File: src/rtl/codes_pkg.sv
// Shared core types: the 32-bit word type, ifetch FSM states and the PC reset vector.
package codes;

   typedef logic [31:0] size_t;

   typedef enum logic [1:0] {
      IDLE = 2'd0,
      REQ  = 2'd1,
      DONE = 2'd2,
      HALT = 2'd3
   } ifetch_state_t;

   localparam size_t RESET_VECTOR_C = 32'hBFC0_0000;

endpackage

File: src/rtl/ifetch.sv
// Instruction fetch unit: owns the PC, issues word reads, applies one-slot branch delay and halts on fetch from 0.
// Optional IFETCH_MISALIGN_TRAP_EN adds fault_o and traps fetches from non-word-aligned PCs.
import codes::*;

module ifetch #(
   parameter size_t RESET_VECTOR = RESET_VECTOR_C
) (
   input  logic        clk,
   input  logic        reset_i,
   input  logic        fetch_i,
   input  logic        jump_i,
   input  size_t       jump_addr_i,
   output size_t       address_o,
   output logic        read_o,
   input  logic        waitrequest_i,
   input  size_t       readdata_i,
   output size_t       instr_o,
   output logic        instr_valid_o,
   output size_t       pc_o,
   output logic        busy_o,
`ifdef IFETCH_MISALIGN_TRAP_EN
   output logic        fault_o,
`endif
   output logic        halted_o
);

   ifetch_state_t state, state_nxt;
   size_t         fetch_pc, target;
   logic          pend, armed;
   logic          trap;

`ifdef IFETCH_MISALIGN_TRAP_EN
   assign trap = (fetch_pc[1:0] != 2'b00);
`else
   assign trap = 1'b0;
`endif

   always_ff @(posedge clk or posedge reset_i) begin
      if (reset_i) state <= IDLE;
      else         state <= state_nxt;
   end

   always_comb begin
      state_nxt = state;
      case (state)
         IDLE: if (fetch_i) state_nxt = (fetch_pc == '0 || trap) ? HALT : REQ;
         REQ:  if (!waitrequest_i) state_nxt = DONE;
         DONE: state_nxt = IDLE;
         HALT: state_nxt = HALT;
         default: state_nxt = IDLE;
      endcase
   end

   always_comb begin
      busy_o        = (state != IDLE);
      instr_valid_o = (state == DONE);
      halted_o      = (state == HALT);
   end

   // Bus side is registered; address is latched on entry to REQ so it is stable through stalls.
   always_ff @(posedge clk or posedge reset_i) begin
      if (reset_i) begin
         read_o    <= 1'b0;
         address_o <= RESET_VECTOR;
      end else begin
         read_o <= (state_nxt == REQ);
         if (state == IDLE && state_nxt == REQ) address_o <= {fetch_pc[31:2], 2'b00};
      end
   end

   always_ff @(posedge clk or posedge reset_i) begin
      if (reset_i) begin
         instr_o <= '0;
         pc_o    <= '0;
      end else if (state == REQ && !waitrequest_i) begin
         instr_o <= readdata_i;
         pc_o    <= fetch_pc;
      end
   end

   // A jump seen in DONE is recorded first, so that same advance is already the delay slot.
   always_ff @(posedge clk or posedge reset_i) begin
      if (reset_i) begin
         fetch_pc <= RESET_VECTOR;
         target   <= '0;
         pend     <= 1'b0;
         armed    <= 1'b0;
      end else if (state == DONE) begin
         if (jump_i) begin
            target   <= jump_addr_i;
            pend     <= 1'b0;
            armed    <= 1'b1;
            fetch_pc <= fetch_pc + 32'd4;
         end else if (armed) begin
            fetch_pc <= target;
            armed    <= 1'b0;
         end else begin
            fetch_pc <= fetch_pc + 32'd4;
            if (pend) begin
               pend  <= 1'b0;
               armed <= 1'b1;
            end
         end
      end else if (jump_i) begin
         target <= jump_addr_i;
         pend   <= 1'b1;
         armed  <= 1'b0;
      end
   end

`ifdef IFETCH_MISALIGN_TRAP_EN
   always_ff @(posedge clk or posedge reset_i) begin
      if (reset_i)                                 fault_o <= 1'b0;
      else if (state == IDLE && fetch_i && trap)   fault_o <= 1'b1;
   end
`endif

endmodule

File: config.mk
export PLATFORM = asap7
export DESIGN_NAME = ifetch
export DESIGN_NICKNAME = d
export VERILOG_FILES = /design/src/rtl/codes_pkg.sv /design/src/rtl/ifetch.sv
export SDC_FILE = /design/constraint.sdc
export NUM_CORES = 1
export LEC_CHECK = 0
export BUFFER_PORTS_ARGS = -buffer_cell BUFx2_ASAP7_75t_R
export CAP_MARGIN = 25
export CORE_MARGIN = 2
export CORE_UTILIZATION = 57
export CORNER = WC
export CTS_CLUSTER_SIZE = 25
export DETAILED_ROUTE_END_ITERATION = 7
export PLACE_DENSITY = 0.87
export SLEW_MARGIN = 20
export SYNTH_ARGS = -nofsm -noshare
export SYNTH_HDL_FRONTEND = slang
export SYNTH_SLANG_ARGS = --single-unit
File: constraint.sdc
# times in ps, capacitances in fF
create_clock -name clk -period 1570 [get_ports clk]
set_clock_uncertainty 15 [all_clocks]
set_input_delay 157 -clock clk [delete_from_list [all_inputs] [get_ports clk]]
set_output_delay 157 -clock clk [all_outputs]
set_load 2 [all_outputs]
# Word level (Yosys, flattened, before mapping)
# Index checks and enable logic that the tools add are counted.
# Widths: inputs -> output; s select.
# word_totals
output_inout_bits,100
regBits,163
# op_classes
n_eq_ne,5
n_mux,15
reduce_logical,8
addsub,1
# op_table
op,count
$mux 32,2
$add 32x3->32 const B,1
$logic_not 32->1,1
$mux 1,9
$pmux 2 s4,1
$mux 2,3
$eq 2x1->1 const B,2
$eq 2x2->1 const B,2
$reduce_bool 2->1,2
$logic_and 1x1->1,2
$logic_not 2->1,1
$ne 2x2->1 const B,1
$reduce_and 2->1,1
$logic_not 1->1,1

# Logic depth before layout (Yosys ltp)
# depth
word_depth,6
ltp_mapped,8

# Worst setup path before layout
# No wires, ideal clock.
# synth_path
path_kind,register to register
start,register fetch_pc[3]
end,register fetch_pc[23]
period_less_slack_ps,538.4
setup_ps,40.8
path_slack_ps,1031.6
path_buffers,2
required_ps,1514.2
arrival_ps,482.6
stages_incl_launch_ff,8
cell_sequence,DFFASRHQNx1 > BUFx6f > OR3x2 > OR5x2 > BUFx6f > OR5x1 > OA33x2 > OAI22x1
# synth_via
elab_chain_cells,3
# synth_lines
element,line_no,rtl
"start, declared",ifetch.sv:28,"size_t fetch_pc, target;"
"start signal, assigned",ifetch.sv:93,fetch_pc <= fetch_pc + 32'd4;
"start signal, assigned",ifetch.sv:95,fetch_pc <= target;
"start signal, assigned",ifetch.sv:98,fetch_pc <= fetch_pc + 32'd4;
$add 32x3->32 (*),"ifetch.sv:93, ifetch.sv:98",
$mux 32,ifetch.sv:94,end else if (armed) begin
$mux 32 (*),ifetch.sv:89,if (jump_i) begin
# Every way passes the cells marked *; elsewhere a longest branch is shown, timed or not.
# A chain may end at the register's enable or synchronous reset.

# Worst setup path in the final report
# layout_path
start,register state[1]
end,output port instr_valid_o
# layout_via
elab_chain_cells,1
# layout_lines
element,line_no,rtl
"start, declared",ifetch.sv:27,"ifetch_state_t state, state_nxt;"
"start signal, assigned",ifetch.sv:40,else state <= state_nxt;
$eq 2x2->1,ifetch.sv:56,instr_valid_o = (state == DONE);
"end, declared",ifetch.sv:18,"output logic instr_valid_o,"
# No other way between the ends.

==> results.md <==
* Total power at 0.165 mW
* Via count at a little under 9k
* Vias in the first global route at about 7.6k
* Critical Path, Cell by Cell: INVx1 > NAND2x1 > INVx1 > BUFx2
* Least-Margin Pin Slew at about 250 ps
* Pleak at 1600 nW
* Die height at 18.5 um
* Final setup fails at 0
* Register area share after synthesis at slightly above 50%
* Reg2Reg Depth at 6
* IO Pins at around 170
* Seq cells post-synth at ~160
* Die Wd at 18.5 um
* Mapped Cells at between 800 and 900
* Main flop type after synthesis: DFFASRHQNx1
* Worst endpoint data arrival time at 594 ps
* Final hold viol count at 0
* CTS tree: done
* Most frequent cells after synthesis: DFFASRHQNx1 (163), INVx1 (124), OA21x2 (106)
* Sink Count at 163
* RD Place Congestion at 0.583
* Post-synth top area cell: DFFASRHQNx1
* Max_cap viols at 0
* First-pass GRT wire length at 4120 um
* Post-Syn Area at approximately 120 um2
* Worst hold path type: input pin to flip-flop
* IO buf count at 166
* Top Family by Delay on Critical Path: buffers and inverters
* Status: finished, final reports clean
* PwrDens at 1150 nW/um2
* Cell Count, Final, Fillers Out at between 1k and 1.5k
* Startpoint type of the worst setup path: flip-flop
* Longest Clk Path Bufs at 2
* Cts bufs inserted at 17
* Final worst path period need at 766 ps
* Setup Total Neg Slack at 0 ps
* Post-cts resize count at 0
* DRT Pass-1 Iters at 4
* Root Driver: BUFx4
* CP max FO at 18
* Count leader, synth: DFFASRHQNx1
* Cell repeated most along the worst path: INVx1
* RSZ-0062 raised after global routing: false
* Largest net degree at the start of global routing at 97
* H-tree depth at 4
* Post-CTS Setup Bufs at 0
* Kind of critical path: flip-flop to primary output
* Yosys top cell area share at 51.4%
* WP depth at 4
* Die Area at 343 um2
* GRT overflow at 0
* DP HPWL at a little under 2000 um
* Ratio of cells with drive above 1 in the final layout at 34.8%
* Post-synth cell types at 36
* Slew HR at 21.2%
* Remaining antenna violation count at 0
* Final #Nets at 1168
* Initial core utilization at 58.1%
* Num rows at 53
* Required @ worst endpoint at roughly 1400 ps
* Detailed-route wire length at between 2000 and 3000 um
* Post-DR wirelength/cell at 2.19 um
* CP max stage cell: NAND2x1
* Avg Cell Area, Syn at 0.146 um2
* Fin crit share at 48.8%
* Reg clk slew, reported paths at 27 ps
* Worst path max stage delay at 143 ps
* Inst Count DP at approximately 1.2k
* Async S/R FF share, synth at 100%
* Routed vias/inst at 7.13
* Fin. max-slew vios at 0
* FMAX at 1.31 GHz
* Skew-Pair Late Insertion Delay at 126 ps
* Drc violations at 0
* Initial detailed-routing violation count at 236
* Yosys warning total at 1
* N_diodes at 0
* Buf/Inv on CP at 3
* Setup crit end kind: primary output
* Worst Hold Depth at 2
* Core box area at a little over 200 um2
* P&R area growth vs syn at 19.3%
* Peak supply drop at 612 uV
* GRT Overall Usage at 9.17%
* Area contributors post-synth: DFFASRHQNx1 (51%), OA21x2 (9.0%), NAND2x1 (5.2%), BUFx2 (5.0%), INVx1 (4.5%)
* Hold Buf Count CTS at 0
-- report_power, final --
group / internal, mW / switching (mW)
Combinational: 0.00424 / 0.00640
Sequential: 0.0684 / 0.00239
Clock: 0.0416 / 0.0405
-- layout by cell type (no fill, tap or decap), types with 5 or more instances in the layout --
cell type | Yosys | layout
BUFx2 | 83 | 174
OAI21x1 | 16 | 16
AND2x2 | 7 | 7
INVx1 | 124 | 122
NAND2x1 | 71 | 71
OR3x1 | 25 | 25
AND3x1 | 39 | 39
OA21x2 | 106 | 106
AOI21x1 | 8 | 8
OR2x2 | 36 | 36
AND4x1 | 12 | 12
OR5x1 | 6 | 6
INVx6 | 0 | 5
DFFASRHQNx1 | 163 | 163
AO32x1 | 8 | 8
BUFx10 | 0 | 16
TIEHIx1 | 1 | 163
OR4x2 | 9 | 9
AND5x1 | 6 | 6
AO21x1 | 17 | 16
OR4x1 | 12 | 12
AOI22x1 | 37 | 37
OAI22x1 | 9 | 9
-- flip-flops by register name, indices dropped and copies added (netlist names) --
| signal | cells |
|---|---|
| address_o | 30 |
| armed | 1 |
| fetch_pc | 32 |
| instr_o | 32 |
| pc_o | 32 |
| pend | 1 |
| read_o | 1 |
| state | 2 |
| target | 32 |
-- per-stage QoR --
stage	hold slack [ps]	utilization, %	area [um2]	setup slack [ps]
after detailed placement	69.5	66.2	137	947
after CTS	45.6	69.0	143	810
final	46.6	69.3	143	804
after global routing	41.2	69.3	143	788
after global placement	68.9	66.2	137	946
after floorplan	65.6	-	127	361
-- worst register-to-register path, delay by kind of cell, from the launching register on --
family	cells	stage delay, ps
simple gates	3	179
buf+inv	1	135
flops	1	143
compound gates	2	112
-- layout make-up --
| cell class | instances | area, um2 |
|---|---|---|
| Tie cell | 165 | 7.22 |
| Inverter | 124 | 5.50 |
| Tap cell | 106 | 3.09 |
| Multi-Input combinational cell | 449 | 46.6 |
| Fill cell | 1063 | 63.6 |
| Clock buffer | 18 | 3.54 |
| Clock inverter | 14 | 2.13 |
| Timing Repair Buffer | 179 | 13.6 |
| Sequential cell | 163 | 61.8 |
-- final timing paths --
| check | from | end | slack [ps] |
|---|---|---|---|
| max | state[1]$_DFF_PP0_ | instr_valid_o | 804 |
| min | jump_addr_i[7] | target[7]$_DFFE_PP0P_ | 47 |
| max reg2reg | fetch_pc[5]$_DFFE_PP0P_ | address_o[12]$_DFFE_PP0P_ | 968 |
| min reg2reg | target[24]$_DFFE_PP0P_ | fetch_pc[24]$_DFFE_PP1P_ | 67 |
| max in group asynchronous | reset_i | fetch_pc[29]$_DFFE_PP1P_ | 1198 |
| min in group asynchronous | reset_i | instr_o[31]$_DFFE_PP0P_ | 60 |
-- cell families (layout without fill, tap and decap cells) --
kind of cell	after synthesis	after routing	synth area share, %
compound gates	212	212	20.2
buf+inv	210	335	9.86
flops	163	163	51.4
other cells	2	165	0.0727
simple gates	237	237	18.5
-- routing by layer --
layer	wire, um	track usage, %
M6	0	0
M2	878	21.0
M4	336	2.85
M7	0	0
M5	147	3.40
M3	1310	17.8
No activity file was read; power rests on OpenSTA's default activity.
